$ cat config.mk
export PLATFORM = asap7
export DESIGN_NAME = multicycle_control_unit
export DESIGN_NICKNAME = d
export VERILOG_FILES = /design/src/rtl/cpu_ctrl_pkg.sv /design/src/rtl/mcu_mem_timer.sv /design/src/rtl/multicycle_control_unit.sv
export SDC_FILE = /design/constraint.sdc
export NUM_CORES = 1
export LEC_CHECK = 0
export BUFFER_PORTS_ARGS = -buffer_cell BUFx2_ASAP7_75t_R
export CORE_ASPECT_RATIO = 1.4
export CORE_MARGIN = 2
export CORE_UTILIZATION = 30
export CORNER = WC
export DETAILED_ROUTE_END_ITERATION = 10
export PLACE_DENSITY = 0.6
export SYNTH_ARGS = -nofsm -noshare
export SYNTH_HDL_FRONTEND = slang
export SYNTH_SLANG_ARGS = --single-unit
export TNS_END_PERCENT = 5
$ cat constraint.sdc
# times in ps, capacitances in fF
create_clock -name clk -period 690 [get_ports clk]
set_clock_uncertainty 15 [all_clocks]
set_input_delay 34.5 -clock clk [delete_from_list [all_inputs] [get_ports clk]]
set_output_delay 34.5 -clock clk [all_outputs]
set_load 5 [all_outputs]
$ cat src/rtl/cpu_ctrl_pkg.sv
// Shared definitions for the multi-cycle control unit: state encoding,
// instruction class / ALU opcode constants, NZCV bit positions and the
// wait-counter width.
package cpu_ctrl_pkg;

  typedef enum logic [2:0] {
    FETCH,
    DECODE,
    EXEC,
    ADDR,
    MEM_RD,
    MEM_WR,
    WB,
    WB_LD
  } state_e;

  // Instruction class, IR[27:26]; 2'b1x is undefined
  localparam logic [1:0] DP = 2'b00;
  localparam logic [1:0] LS = 2'b01;

  // ALU opcodes, IR[24:21]
  localparam logic [3:0] ADD = 4'h4;
  localparam logic [3:0] TST = 4'h8;
  localparam logic [3:0] TEQ = 4'h9;
  localparam logic [3:0] CMP = 4'hA;
  localparam logic [3:0] CMN = 4'hB;

  // NZCV bit indices
  localparam int unsigned N = 3;
  localparam int unsigned Z = 2;
  localparam int unsigned C = 1;
  localparam int unsigned V = 0;

  localparam int unsigned WAIT_W = 8;

  // Compare ops write flags only and never write back a result
  function automatic logic is_cmp(input logic [3:0] op);
    return (op == TST) || (op == TEQ) || (op == CMP) || (op == CMN);
  endfunction

endpackage

$ cat src/rtl/mcu_mem_timer.sv
// Data-memory wait timer.
//   clk, rst_n  : clock, async active-low reset
//   active      : FSM is in MEM_RD or MEM_WR
//   mem_ready   : memory completion
//   timeout_c   : combinational, high in the wait cycle that exhausts MEM_TO
module mcu_mem_timer
  import cpu_ctrl_pkg::*;
#(
  parameter int unsigned MEM_TO = 15
) (
  input  logic clk,
  input  logic rst_n,
  input  logic active,
  input  logic mem_ready,
  output logic timeout_c
);

  logic [WAIT_W-1:0] wait_cnt;

  // Held at zero outside the memory states, so it is clear on entry
  always_ff @(posedge clk or negedge rst_n) begin
    if (!rst_n) begin
      wait_cnt <= '0;
    end else if (!active) begin
      wait_cnt <= '0;
    end else if (!mem_ready) begin
      wait_cnt <= wait_cnt + WAIT_W'(1);
    end
  end

  // Fires on the cycle whose increment would bring the count to MEM_TO,
  // so the request is held exactly MEM_TO cycles; a ready in that same
  // cycle wins.
  assign timeout_c = active && !mem_ready && (wait_cnt == WAIT_W'(MEM_TO - 1));

endmodule

$ cat src/rtl/multicycle_control_unit.sv
// Multi-cycle control FSM downstream of instruction fetch.
//   clk, rst_n        : clock, async active-low reset
//   IR, W_IR_valid    : latched instruction and its condition-pass flag
//   alu_flags         : ALU NZCV result, valid in EXEC
//   mem_ready         : data memory completion
//   write_ir/write_pc : fetch strobes (FETCH)
//   NZCV              : architectural flags back to fetch
//   alu_op/alu_src_imm: ALU control (EXEC/ADDR)
//   latch_ab/latch_alu_out/rf_we/rf_wsel/mem_rd/mem_wr : datapath strobes
//   illegal, bus_err  : registered one-cycle error pulses
//   retired_cnt       : completed-instruction counter
module multicycle_control_unit
  import cpu_ctrl_pkg::*;
#(
  parameter int unsigned CNT_W  = 32,
  parameter int unsigned MEM_TO = 15
) (
  input  logic             clk,
  input  logic             rst_n,
  input  logic [31:0]      IR,
  input  logic             W_IR_valid,
  input  logic [3:0]       alu_flags,
  input  logic             mem_ready,
  output logic             write_ir,
  output logic             write_pc,
  output logic [3:0]       NZCV,
  output logic [3:0]       alu_op,
  output logic             alu_src_imm,
  output logic             latch_ab,
  output logic             latch_alu_out,
  output logic             rf_we,
  output logic             rf_wsel,
  output logic             mem_rd,
  output logic             mem_wr,
  output logic             illegal,
  output logic             bus_err,
  output logic [CNT_W-1:0] retired_cnt
);

  state_e state, state_nxt;

  logic [1:0] ir_class;
  logic [3:0] ir_op;
  logic       ir_s_l;
  logic       ir_imm;
  logic       op_cmp;
  logic       in_mem;
  logic       timeout_c;
  logic       retire_c;
  logic       unused_ir;

  assign ir_class  = IR[27:26];
  assign ir_imm    = IR[25];
  assign ir_op     = IR[24:21];
  assign ir_s_l    = IR[20];   // S for DP, L for LS
  assign op_cmp    = is_cmp(ir_op);
  assign in_mem    = (state == MEM_RD) || (state == MEM_WR);
  assign unused_ir = ^{IR[31:28], IR[19:0]};

  mcu_mem_timer #(.MEM_TO(MEM_TO)) u_timer (
    .clk       (clk),
    .rst_n     (rst_n),
    .active    (in_mem),
    .mem_ready (mem_ready),
    .timeout_c (timeout_c)
  );

  // State register
  always_ff @(posedge clk or negedge rst_n) begin
    if (!rst_n) state <= FETCH;
    else        state <= state_nxt;
  end

  // Next-state logic
  always_comb begin
    state_nxt = state;
    case (state)
      FETCH:  state_nxt = W_IR_valid ? DECODE : FETCH;
      DECODE: begin
        if (ir_class == DP)      state_nxt = EXEC;
        else if (ir_class == LS) state_nxt = ADDR;
        else                     state_nxt = FETCH;
      end
      EXEC:   state_nxt = op_cmp ? FETCH : WB;
      ADDR:   state_nxt = ir_s_l ? MEM_RD : MEM_WR;
      MEM_RD: begin
        if (mem_ready)      state_nxt = WB_LD;
        else if (timeout_c) state_nxt = FETCH;
      end
      MEM_WR: if (mem_ready || timeout_c) state_nxt = FETCH;
      WB:     state_nxt = FETCH;
      WB_LD:  state_nxt = FETCH;
      default: state_nxt = FETCH;
    endcase
  end

  // Moore outputs; gated by rst_n so every strobe drops the moment reset asserts
  always_comb begin
    write_ir      = 1'b0;
    write_pc      = 1'b0;
    latch_ab      = 1'b0;
    latch_alu_out = 1'b0;
    rf_we         = 1'b0;
    rf_wsel       = 1'b0;
    mem_rd        = 1'b0;
    mem_wr        = 1'b0;
    alu_op        = 4'h0;
    alu_src_imm   = 1'b0;
    if (rst_n) begin
      case (state)
        FETCH:  begin write_ir = 1'b1; write_pc = 1'b1; end
        DECODE: latch_ab = 1'b1;
        EXEC:   begin latch_alu_out = 1'b1; alu_op = ir_op; alu_src_imm = ir_imm; end
        ADDR:   begin latch_alu_out = 1'b1; alu_op = ADD; alu_src_imm = 1'b1; end
        MEM_RD: mem_rd = 1'b1;
        MEM_WR: mem_wr = 1'b1;
        WB:     rf_we = 1'b1;
        WB_LD:  begin rf_we = 1'b1; rf_wsel = 1'b1; end
        default: ;
      endcase
    end
  end

  assign retire_c = (state == WB) || (state == WB_LD) ||
                    ((state == EXEC) && op_cmp) ||
                    ((state == MEM_WR) && mem_ready);

  // Flags, retire counter and error pulses
  always_ff @(posedge clk or negedge rst_n) begin
    if (!rst_n) begin
      NZCV        <= 4'h0;
      retired_cnt <= '0;
      illegal     <= 1'b0;
      bus_err     <= 1'b0;
    end else begin
      if ((state == EXEC) && (ir_s_l || op_cmp)) NZCV <= alu_flags;
      if (retire_c) retired_cnt <= retired_cnt + CNT_W'(1);
      illegal <= (state == DECODE) && ir_class[1];
      bus_err <= timeout_c;
    end
  end

endmodule

==> results of run 1 <==
[layout make-up]
type	count	area share (%)
flip-flops and latches	49	37.9
clock inverters	1	0.149
repair buffers	82	12.2
inverters	52	4.64
clock buffers	6	1.46
multi-input cells	155	33.6
well taps	96	5.71
tie cells	49	4.37
[power by group through the flow]
stage	Combinational, mW	Clock (mW)	Sequential [mW]
after global placement	0.0985	0	0.0862
final	0.0984	0.0362	0.0847
after floorplan	0.0792	0	0.0820
after detailed placement	0.0986	0	0.0866
after CTS	0.100	0.0374	0.0848
after global routing	0.104	0.0391	0.0860
[path summary, 6_finish.rpt]
| check | startpoint | endpoint | slack, ps | cells after the start |
|---|---|---|---|---|
| max | retired_cnt[15] | retired_cnt[31] | 120 | 6 |
| max reg2reg | retired_cnt[15] | retired_cnt[31] | 120 | 6 |
| min reg2reg | retired_cnt[31] | retired_cnt[31] | 70 | 1 |
| min in group asynchronous | rst_n | retired_cnt[21] | 19 | 3 |
| max in group asynchronous | rst_n | retired_cnt[3] | 581 | 3 |
| min | mem_ready | u_timer.wait_cnt[1] | 7 | 4 |
[worst register-to-register path, stage delays in order, from the launching register on]
cell and delay [ps]:
DFFASRHQNx1 126, OR4x2 85, OR5x1 86, OR5x1 84, OR5x1 88, NOR2x2 26, XNOR2x1 35
[state kept, by name, indices dropped and copies added, names as in the netlist]
signal and cells:
retired_cnt 32, u_timer.wait_cnt 8, NZCV 4, state 3, bus_err 1, illegal 1
[Yosys cell counts]
library cell and instances:
AND2x2 12, AND3x1 15, AND4x1 7, AND5x1 2, AO21x1 9, AO221x1 1
AO32x1 1, AOI21x1 5, AOI22x1 3, BUFx2 6, DFFASRHQNx1 49, INVx1 52
NAND2x1 4, NAND2x2 1, NOR2x1 14, NOR2x2 1, NOR3x1 1, OA211x2 1
OA21x2 9, OA22x2 1, OAI21x1 4, OAI22x1 1, OR2x2 5, OR2x4 1
OR3x1 18, OR4x1 13, OR4x2 2, OR5x1 6, OR5x2 1, TIEHIx1 1
XNOR2x1 1, XNOR2x2 14, XOR2x2 2
[metal layers]
layer | track usage (%) | share of wire, %
M2 | 9.07 | 36
M4 | 1.93 | 8.2
M3 | 9.95 | 52
M7 | 0 | 0
M6 | 0 | 0
M5 | 1.21 | 3.6
[stage by stage]
stage          setup slack, ps  total power [mW]  area (sq um)  std cells
5_1_grt                    104             0.229          49.0        490
6_report                   120             0.219          49.0        490
3_5_place_dp               121             0.185          47.2        469
4_1_cts                    120             0.222          49.0        490
2_1_floorplan              140             0.161          39.9        311
3_3_place_gp               123             0.185          47.2        469
[kinds of logic (layout without fill, tap and decap cells)]
kind of cell | after synthesis | in the layout
compound gates | 35 | 35
xor+xnor | 17 | 17
buf+inv | 58 | 141
flops | 49 | 49
other cells | 1 | 49
simple gates | 103 | 103
==> metrics.csv, run 1 <==
stage;metric;value;unit
timing;post-layout minimum cycle time;570;ps
synth;xor-xnor portion of the synthesized cell area;7.25;%
critical_path;crit-path max FO;6;
clock_tree;clock sink count;49;
synth;Seq/Total Area, Yosys;49.2;%
power;Pwr Density;4470;mW/mm^2
critical_path;CP delay by family, top;simple AND/OR/NAND/NOR gates;
synth;top cells by area, synth;DFFASRHQNx1, INVx1, XNOR2x2, OR3x1, OR4x1;
cells_and_area;Register Area;18.6;sq um
die;Initial Util;31.0;%
routing;DRC viols;0;
clock_tree;CTS root buffer;BUFx4;
synth;Synth Register Bits;49;
routing;WL/cell;1.76;um
synth;Unique masters post-synth;33;
timing;worst relative slew slack;43.7;%
clock_tree;hold_buf cts;14;
cells_and_area;multi-input logic area;16.5;sq um
power;P_int;0.127;mW
critical_path;WP data required;732;ps
cells_and_area;Layout Utilization;40.3;%
synth;biggest area consumer among synthesized cells;DFFASRHQNx1;
cells_and_area;ANT cells;0;
routing;total number of vias;2812;
routing;Antenna Nets Post-Route;0;
power;Pleak;495;nW
run_status;outcome;complete, no violations;
clock_tree;Longest Clk Path Bufs;2;
timing;endpoints failing hold;0;
timing;minimum hold slack;6.52;ps
cells_and_area;# fillers;653;
synth;post-synthesis simple-gate area fraction;26.1;%
timing;final setup vio count;0;
critical_path;crit path buf inv count;0;
hold_path;HP Class;input port to flop;
timing;fin crit share;82.7;%
timing;RSZ-0062 raised after global routing;no;
die;Die Area;233;sq um
routing;M4 WL post-DR;71;um
routing;Post-Route WL;864;um
routing;wire length on M2;308;um
critical_path;worst path cell trace;OR4x2, OR5x1, OR5x1, OR5x1, NOR2x2, XNOR2x1;
routing;via/cell ratio;5.74;
die;Die Y;17.3;um
timing;TNS Setup;0;ps
global_routing;largest net degree at the start of global routing;26;
die;Placeable Area;122;sq um
synth;mapped cell area;37.8;sq um
synth;syn_area_per_cell;0.144;sq um
cells_and_area;Area growth syn-to-layout;29.7;%
cells_and_area;most common cell after layout, fill and taps aside;BUFx2;
synth;largest family of logic cells by synthesized area;simple AND/OR/NAND/NOR gates;
global_routing;first-pass GRT wire length;1410;um
timing;Tightest Pin Transition;180;ps
die;num rows;48;
global_routing;grt total ovfl;0;
power;Clock Power Share;16.5;%
clock_tree;clock-pin slew on the worst setup and hold paths;40;ps
synth;compound-gate portion of the synthesized area;10.2;%
clock_tree;H-tree depth;2;
placed_design;Port-buffer cells;66;
synth;area share of fa/ha/maj cells after synthesis;0;%
die;I/O Pins;91;
clock_tree;Worst-Skew Late Latency;85;ps
cells_and_area;NumNets Final;434;
power;Sw Share;41.8;%
global_routing;number of global-route vias before repair;2776;
clock_tree;CTS tree;done;
timing;Slew Limit Fails;0;
global_routing;Overall Global Routing Usage;4.58;%
cells_and_area;layout cell share with drive strength beyond 1;35.3;%
critical_path;Setup crit end kind;flop;
placed_design;DP HPWL;674;um
synth;top-area cell type share of the netlist area;49.2;%
power;NetSw;0.0916;mW
cells_and_area;most frequent cells in the layout;BUFx2, INVx1, DFFASRHQNx1, TIEHIx1, OR3x1;
critical_path;Critical Path Most Common Cell;OR5x1;
placed_design;routability cong.;0.532;
power;Gate power share;44.9;%
synth;Syn Inst Count;263;
die;Chip Width;13.5;um
critical_path;crit start category;flop;
clock_tree;Num CTS Buffers;5;
power;Sequential Power Share;38.6;%
clock_tree;post-CTS setup buffer count;0;
power;Max VDD drop;1790;uV
routing;M3 WL;453;um
critical_path;CP max stage delay;126;ps
critical_path;Worst EP arrival;613;ps
synth;Syn. warnings;1;
timing;Fmax;1750;MHz
critical_path;critical path's slowest cell;DFFASRHQNx1;
routing;Initial DRC Count;76;
clock_tree;Resized cells post-CTS;0;
job;number of maximum-capacitance violations;0;
routing;Pre-antenna DRT Iters;4;
critical_path;CP Class;flop to flop;
(Power assumes the default switching activity.)
==> run 2: changes to the inputs <==
--- a/config.mk
+++ b/config.mk
@@ -11,7 +11,7 @@
 export CORE_UTILIZATION = 30
 export CORNER = WC
 export DETAILED_ROUTE_END_ITERATION = 10
-export PLACE_DENSITY = 0.6
+export PLACE_DENSITY = 0.61
 export SYNTH_ARGS = -nofsm -noshare
 export SYNTH_HDL_FRONTEND = slang
 export SYNTH_SLANG_ARGS = --single-unit
==> constraint.sdc (replaced) <==
# times in ps, capacitances in fF
create_clock -name clk -period 520 [get_ports clk]
set_clock_uncertainty 15 [all_clocks]
set_input_delay 26 -clock clk [delete_from_list [all_inputs] [get_ports clk]]
set_output_delay 26 -clock clk [all_outputs]
set_load 5 [all_outputs]
==> run 2 against run 1 <==
Compared with the run above: sequential power rose by 26%; critical path depth unchanged; highest routed layer unchanged; register-to-register slack worse by 110 ps; combinational power up 45%; via count up 1.7%; non-clock buffer count is 22 higher; critical path type unchanged; utilization up 1.4 points.
==> metrics.csv, run 2 (synthesis results as in run 1) <==
stage;metric;value;unit;change
critical_path;worst path cell trace;OR4x2, OR5x1, OR5x1, OR5x1, NOR2x2, XNOR2x1;;
placed_design;routability cong.;0.545;;+2.3%
routing;DRC viols;0;;unchanged
die;Chip Width;13.5;um;unchanged
cells_and_area;most frequent cells in the layout;BUFx2, INVx1, DFFASRHQNx1, TIEHIx1, OR3x1;;
power;Max VDD drop;2080;uV;+16%
timing;fin crit share;97.8;%;+15 points
routing;WL/cell;1.66;um;-5.6%
clock_tree;Longest Clk Path Bufs;2;;unchanged
cells_and_area;layout cell share with drive strength beyond 1;38.8;%;+3.6 points
clock_tree;clock sink count;49;;unchanged
critical_path;WP data required;560;ps;-172 ps
global_routing;first-pass GRT wire length;1380;um;-2.3%
critical_path;crit start category;flop;;
die;num rows;48;;unchanged
critical_path;CP delay by family, top;simple AND/OR/NAND/NOR gates;;
cells_and_area;ANT cells;0;;unchanged
global_routing;grt total ovfl;0;;unchanged
critical_path;CP Class;flop to flop;;
routing;Pre-antenna DRT Iters;3;;-1
placed_design;placed cells;486;;+3.6%
die;Placeable Area;122;sq um;unchanged
routing;Post-Route WL;854;um;-1.2%
routing;Initial DRC Count;54;;-29%
cells_and_area;most common cell after layout, fill and taps aside;BUFx2;;
clock_tree;clock-pin slew on the worst setup and hold paths;40;ps;about the same
cells_and_area;NumNets Final;456;;+5.1%
hold_path;HP Class;input port to flop;;
global_routing;Overall Global Routing Usage;4.49;%;-0.092 points
timing;TNS Setup;0;ps;unchanged
routing;top layer used by detailed routing;M5;;
clock_tree;Worst-Skew Late Latency;84;ps;about the same
critical_path;Critical Path Most Common Cell;OR5x1;;
job;number of maximum-capacitance violations;0;;unchanged
critical_path;CP max stage delay;103;ps;-24 ps
critical_path;Setup crit end kind;flop;;
timing;Slew Limit Fails;0;;unchanged
timing;Fmax;1970;MHz;+12%
timing;RSZ-0062 raised after global routing;no;;
global_routing;largest net degree at the start of global routing;35;;+35%
placed_design;Post-DP Area;48.5;sq um;+2.6%
timing;worst relative slew slack;26.9;%;-17 points
critical_path;Worst EP arrival;549;ps;-64 ps
cells_and_area;final std cells w/o fill;513;;+4.7%
routing;Antenna Nets Post-Route;0;;unchanged
routing;via/cell ratio;5.57;;-2.9%
critical_path;critical path's slowest cell;DFFASRHQNx1;;
placed_design;DP HPWL;684;um;+1.4%
cells_and_area;Layout Utilization;41.6;%;+1.4 points
timing;endpoints failing hold;0;;unchanged
cells_and_area;max FFs per register;32;;unchanged
power;Pleak;528;nW;+6.7%
cells_and_area;Top reg by flops;retired_cnt;;
cells_and_area;design area;50.7;sq um;+3.4%
routing;M3 WL;424;um;-6.4%
clock_tree;CTS tree;done;;
timing;post-layout minimum cycle time;509;ps;-61.8 ps
timing;final setup vio count;0;;unchanged
routing;M4 WL post-DR;90;um;+27%
clock_tree;Resized cells post-CTS;0;;unchanged
global_routing;number of global-route vias before repair;2844;;+2.4%
cells_and_area;Area growth syn-to-layout;34.1;%;
clock_tree;Num CTS Buffers;5;;unchanged
clock_tree;CTS root buffer;BUFx4;;
critical_path;crit path buf inv count;0;;unchanged
timing;Tightest Pin Transition;234;ps;+53.7 ps
die;Die Area;233;sq um;unchanged
routing;wire length on M2;305;um;-0.97%
cells_and_area;Largest regs;retired_cnt (32), u_timer.wait_cnt (8), NZCV (4);;
placed_design;Port-buffer cells;66;;unchanged
clock_tree;H-tree depth;2;;unchanged
die;I/O Pins;91;;unchanged
die;Initial Util;31.0;%;unchanged
die;Die Y;17.3;um;unchanged
critical_path;crit-path max FO;3;;-3
run_status;outcome;complete, no violations;;
routing;total number of vias;2859;;+1.7%
power;Pwr Density;5880;mW/mm^2;+31%
run 2: worst paths after layout:
| path | slack [ps] | startpoint | depth (start not counted) | end |
|---|---|---|---|---|
| worst min-delay path | 5 | alu_flags[0] | 4 | NZCV[0] |
| worst max register to register | 11 | retired_cnt[17] | 6 | retired_cnt[31] |
| min in group asynchronous | 21 | rst_n | 4 | retired_cnt[24] |
| worst min register to register | 70 | retired_cnt[31] | 1 | retired_cnt[31] |
| worst max-delay path | 11 | retired_cnt[17] | 6 | retired_cnt[31] |
| max in group asynchronous | 367 | rst_n | 4 | retired_cnt[7] |
run 2: layer usage:
| metal | GRT usage (%) | vias up |
|---|---|---|
| M1 | - | 1135 |
| M2 | 8.49 | 1545 |
| M3 | 9.46 | 151 |
| M4 | 2.54 | 28 |
| M5 | 1.36 | 0 |
| M6 | 0 | 0 |
| M7 | 0 | - |
run 2: final cells by class:
class / count / area [sq um]
Tap cell: 96 / 2.80
Timing Repair Buffer: 104 / 7.60
Inverter: 52 / 2.27
Clock buffer: 7 / 0.758
Tie cell: 49 / 2.14
Multi-Input combinational cell: 155 / 16.5
Clock inverter: 1 / 0.0729
Sequential cell: 49 / 18.6
Fill cell: 638 / 71.1
run 2: what timing repair did:
action	in CTS	in global routing
hold buffers	15	2
setup buffers	0	2
hold endpoints to repair	25	3
endpoints found under the setup margin	0	1
run 2: stage by stage:
| stage | power (mW) | hold slack [ps] | worst slack [ps] |
|---|---|---|---|
| after global routing | 0.311 | 0.148 | 2.81 |
| after global placement | 0.251 | 28.3 | 14.7 |
| after floorplan | 0.214 | -17.2 | 1.41 |
| after CTS | 0.301 | 0.806 | 9.39 |
| final | 0.298 | 4.88 | 11.4 |
| after detailed placement | 0.252 | 28.5 | 13.3 |
run 2: power by group:
group	internal (mW)	total, mW	switching (mW)
Sequential	0.0940	0.107	0.0129
Combinational	0.0596	0.143	0.0831
Clock	0.0208	0.0479	0.0271
run 2: worst min-delay path, cell delays in order:
cell and delay [ps]:
BUFx2 23, BUFx2 26, BUFx2 26, AO21x1 30
==> run 3: changes to the inputs <==
--- a/config.mk
+++ b/config.mk
@@ -8,10 +8,10 @@
 export BUFFER_PORTS_ARGS = -buffer_cell BUFx2_ASAP7_75t_R
 export CORE_ASPECT_RATIO = 1.4
 export CORE_MARGIN = 2
-export CORE_UTILIZATION = 30
+export CORE_UTILIZATION = 47
 export CORNER = WC
 export DETAILED_ROUTE_END_ITERATION = 10
-export PLACE_DENSITY = 0.61
+export PLACE_DENSITY = 0.84
 export SYNTH_ARGS = -nofsm -noshare
 export SYNTH_HDL_FRONTEND = slang
 export SYNTH_SLANG_ARGS = --single-unit
==> constraint.sdc (replaced) <==
# times in ps, capacitances in fF
create_clock -name clk -period 520 [get_ports clk]
set_clock_uncertainty 15 [all_clocks]
set_input_delay 52 -clock clk [delete_from_list [all_inputs] [get_ports clk]]
set_output_delay 52 -clock clk [all_outputs]
set_load 5 [all_outputs]
==> run 3 against run 2 <==
Compared with the run above: non-clock buffer count decreased by 6; final cell count decreased by 5.1%; routed wire length decreased by 3.4%; sequential share of layout area increased by 0.73 points; global-route usage increased by 1.6 points; total power increased by 0.69%; via count increased by 2.4%; clock-buffer cell count increased by 1; design area decreased by 2.0%; flip-flop and latch count unchanged; critical endpoint unchanged.
==> metrics.csv, run 3 (synthesis results as in run 1) <==
stage;metric;value;unit;change
hold_path;HP Class;input port to flop;;
routing;Pre-antenna DRT Iters;4;;+1
power;Pleak;521;nW;-1.2%
routing;Post-Route WL;825;um;-3.4%
cells_and_area;Top reg by flops;retired_cnt;;
clock_tree;CTS tree;done;;
routing;Antenna Nets Post-Route;0;;unchanged
die;Die Y;14.6;um;-15%
routing;WL/cell;1.69;um;+1.8%
die;num rows;38;;-21%
critical_path;crit-path max FO;3;;unchanged
global_routing;first-pass GRT wire length;1370;um;-0.94%
routing;Initial DRC Count;49;;-9.3%
power;Max VDD drop;2750;uV;+32%
clock_tree;H-tree depth;2;;unchanged
cells_and_area;most frequent cells in the layout;BUFx2, INVx1, DFFASRHQNx1, TIEHIx1, OR3x1;;
critical_path;Critical Path Most Common Cell;OR5x1;;
cells_and_area;final std cells w/o fill;487;;-5.1%
timing;worst relative slew slack;30.2;%;+3.4 points
global_routing;largest net degree at the start of global routing;36;;+2.9%
cells_and_area;ANT cells;0;;unchanged
job;number of maximum-capacitance violations;0;;unchanged
die;Placeable Area;77.0;sq um;-37%
power;Pwr Density;6040;mW/mm^2;+2.7%
die;I/O Pins;91;;unchanged
clock_tree;clock sink count;49;;unchanged
die;Initial Util;49.1;%;+18 points
timing;endpoints failing hold;0;;unchanged
placed_design;Post-DP Area;47.8;sq um;-1.4%
cells_and_area;Area growth syn-to-layout;31.5;%;
critical_path;CP delay by family, top;simple AND/OR/NAND/NOR gates;;
cells_and_area;design area;49.7;sq um;-2.0%
placed_design;DP HPWL;648;um;-5.1%
placed_design;routability cong.;0.608;;+12%
clock_tree;Longest Clk Path Bufs;2;;unchanged
routing;DRC viols;0;;unchanged
timing;Fmax;1930;MHz;-2.1%
clock_tree;clock-pin slew on the worst setup and hold paths;69;ps;+29 ps
routing;via/cell ratio;6.01;;+7.9%
timing;TNS Setup;0;ps;unchanged
timing;fin crit share;99.9;%;+2.1 points
timing;Slew Limit Fails;0;;unchanged
timing;minimum hold slack;5.56;ps;+0.684 ps
critical_path;critical path's slowest cell;DFFASRHQNx1;;
cells_and_area;most common cell after layout, fill and taps aside;BUFx2;;
die;Die Area;169;sq um;-27%
placed_design;Port-buffer cells;66;;unchanged
global_routing;Overall Global Routing Usage;6.05;%;+1.6 points
timing;post-layout minimum cycle time;519;ps;+10.8 ps
power;Power Total;0.300;mW;+0.69%
critical_path;CP Class;flop to flop;;
placed_design;placed cells;465;;-4.3%
global_routing;grt total ovfl;0;;unchanged
cells_and_area;Largest regs;retired_cnt (32), u_timer.wait_cnt (8), NZCV (4);;
global_routing;number of global-route vias before repair;2830;;-0.49%
critical_path;Worst EP arrival;560;ps;+12 ps
critical_path;CP max stage delay;109;ps;+6 ps
timing;final setup margin;0.557;ps;-10.8 ps
cells_and_area;NumNets Final;450;;-1.3%
timing;Tightest Pin Transition;223;ps;-10.8 ps
run_status;outcome;complete, no violations;;
critical_path;worst path cell trace;OR4x2, OR5x1, OR5x1, OR5x1, NOR2x2, XNOR2x1;;
timing;RSZ-0062 raised after global routing;yes;;
clock_tree;Worst-Skew Late Latency;85;ps;about the same
clock_tree;Num CTS Buffers;5;;unchanged
cells_and_area;Layout Utilization;64.5;%;+23 points
clock_tree;CTS root buffer;BUFx2;;
routing;total number of vias;2928;;+2.4%
cells_and_area;layout cell share with drive strength beyond 1;38.2;%;-0.65 points
critical_path;WP data required;561;ps;about the same
cells_and_area;max FFs per register;32;;unchanged
critical_path;crit path buf inv count;0;;unchanged
die;Chip Width;11.6;um;-14%
timing;final setup vio count;0;;unchanged
critical_path;Setup crit end kind;flop;;
cells_and_area;# fillers;400;;-37%
critical_path;crit start category;flop;;
placed_design;Place WS;13.4;ps;+0.116 ps
## run 3: metal layers
metal  track usage (%)  wire (um)
M5                1.42         24
M6                   0          0
M3                13.0        419
M7                   0          0
M4                4.17        125
M2                10.9        256
## run 3: power breakdown
part	internal [mW]	switching, mW
Clock	0.0219	0.0267
Combinational	0.0595	0.0845
Sequential	0.0939	0.0129
Total	0.175	0.124
## run 3: worst paths after layout
check / start / end / slack (ps) / cells after the start
worst max-delay path: retired_cnt[18] / retired_cnt[31] / 0.6 / 6
worst min-delay path: IR[26] / state[0] / 6 / 3
worst max register to register: retired_cnt[18] / retired_cnt[31] / 0.6 / 6
worst min register to register: retired_cnt[31] / retired_cnt[31] / 68 / 1
max in group asynchronous: rst_n / retired_cnt[0] / 366 / 3
min in group asynchronous: rst_n / u_timer.wait_cnt[1] / 19 / 3
## run 3: worst reg2reg max path: stages, from the launching register on
cell and delay [ps]:
DFFASRHQNx1 109, OR4x2 81, OR5x1 77, OR5x1 72, OR5x1 76, NOR2x2 26
XNOR2x1 35
## run 3: cell type report
class | count | area (sq um) | area share, %
Clock buffer | 8 | 0.846 | 1.70
Inverter | 52 | 2.29 | 4.61
Multi-Input combinational cell | 155 | 16.5 | 33.1
Sequential cell | 49 | 18.6 | 37.4
Tap cell | 76 | 2.22 | 4.46
Tie cell | 49 | 2.14 | 4.31
Timing Repair Buffer | 98 | 7.16 | 14.4
## run 3: repair_timing
action | in CTS | in global routing
hold buffers | 12 | 1
resized for setup | 0 | 2
endpoints found under the setup margin | 5 | 6
setup buffers | 1 | 0
pin swaps | 0 | 2
hold endpoints to repair | 22 | 1
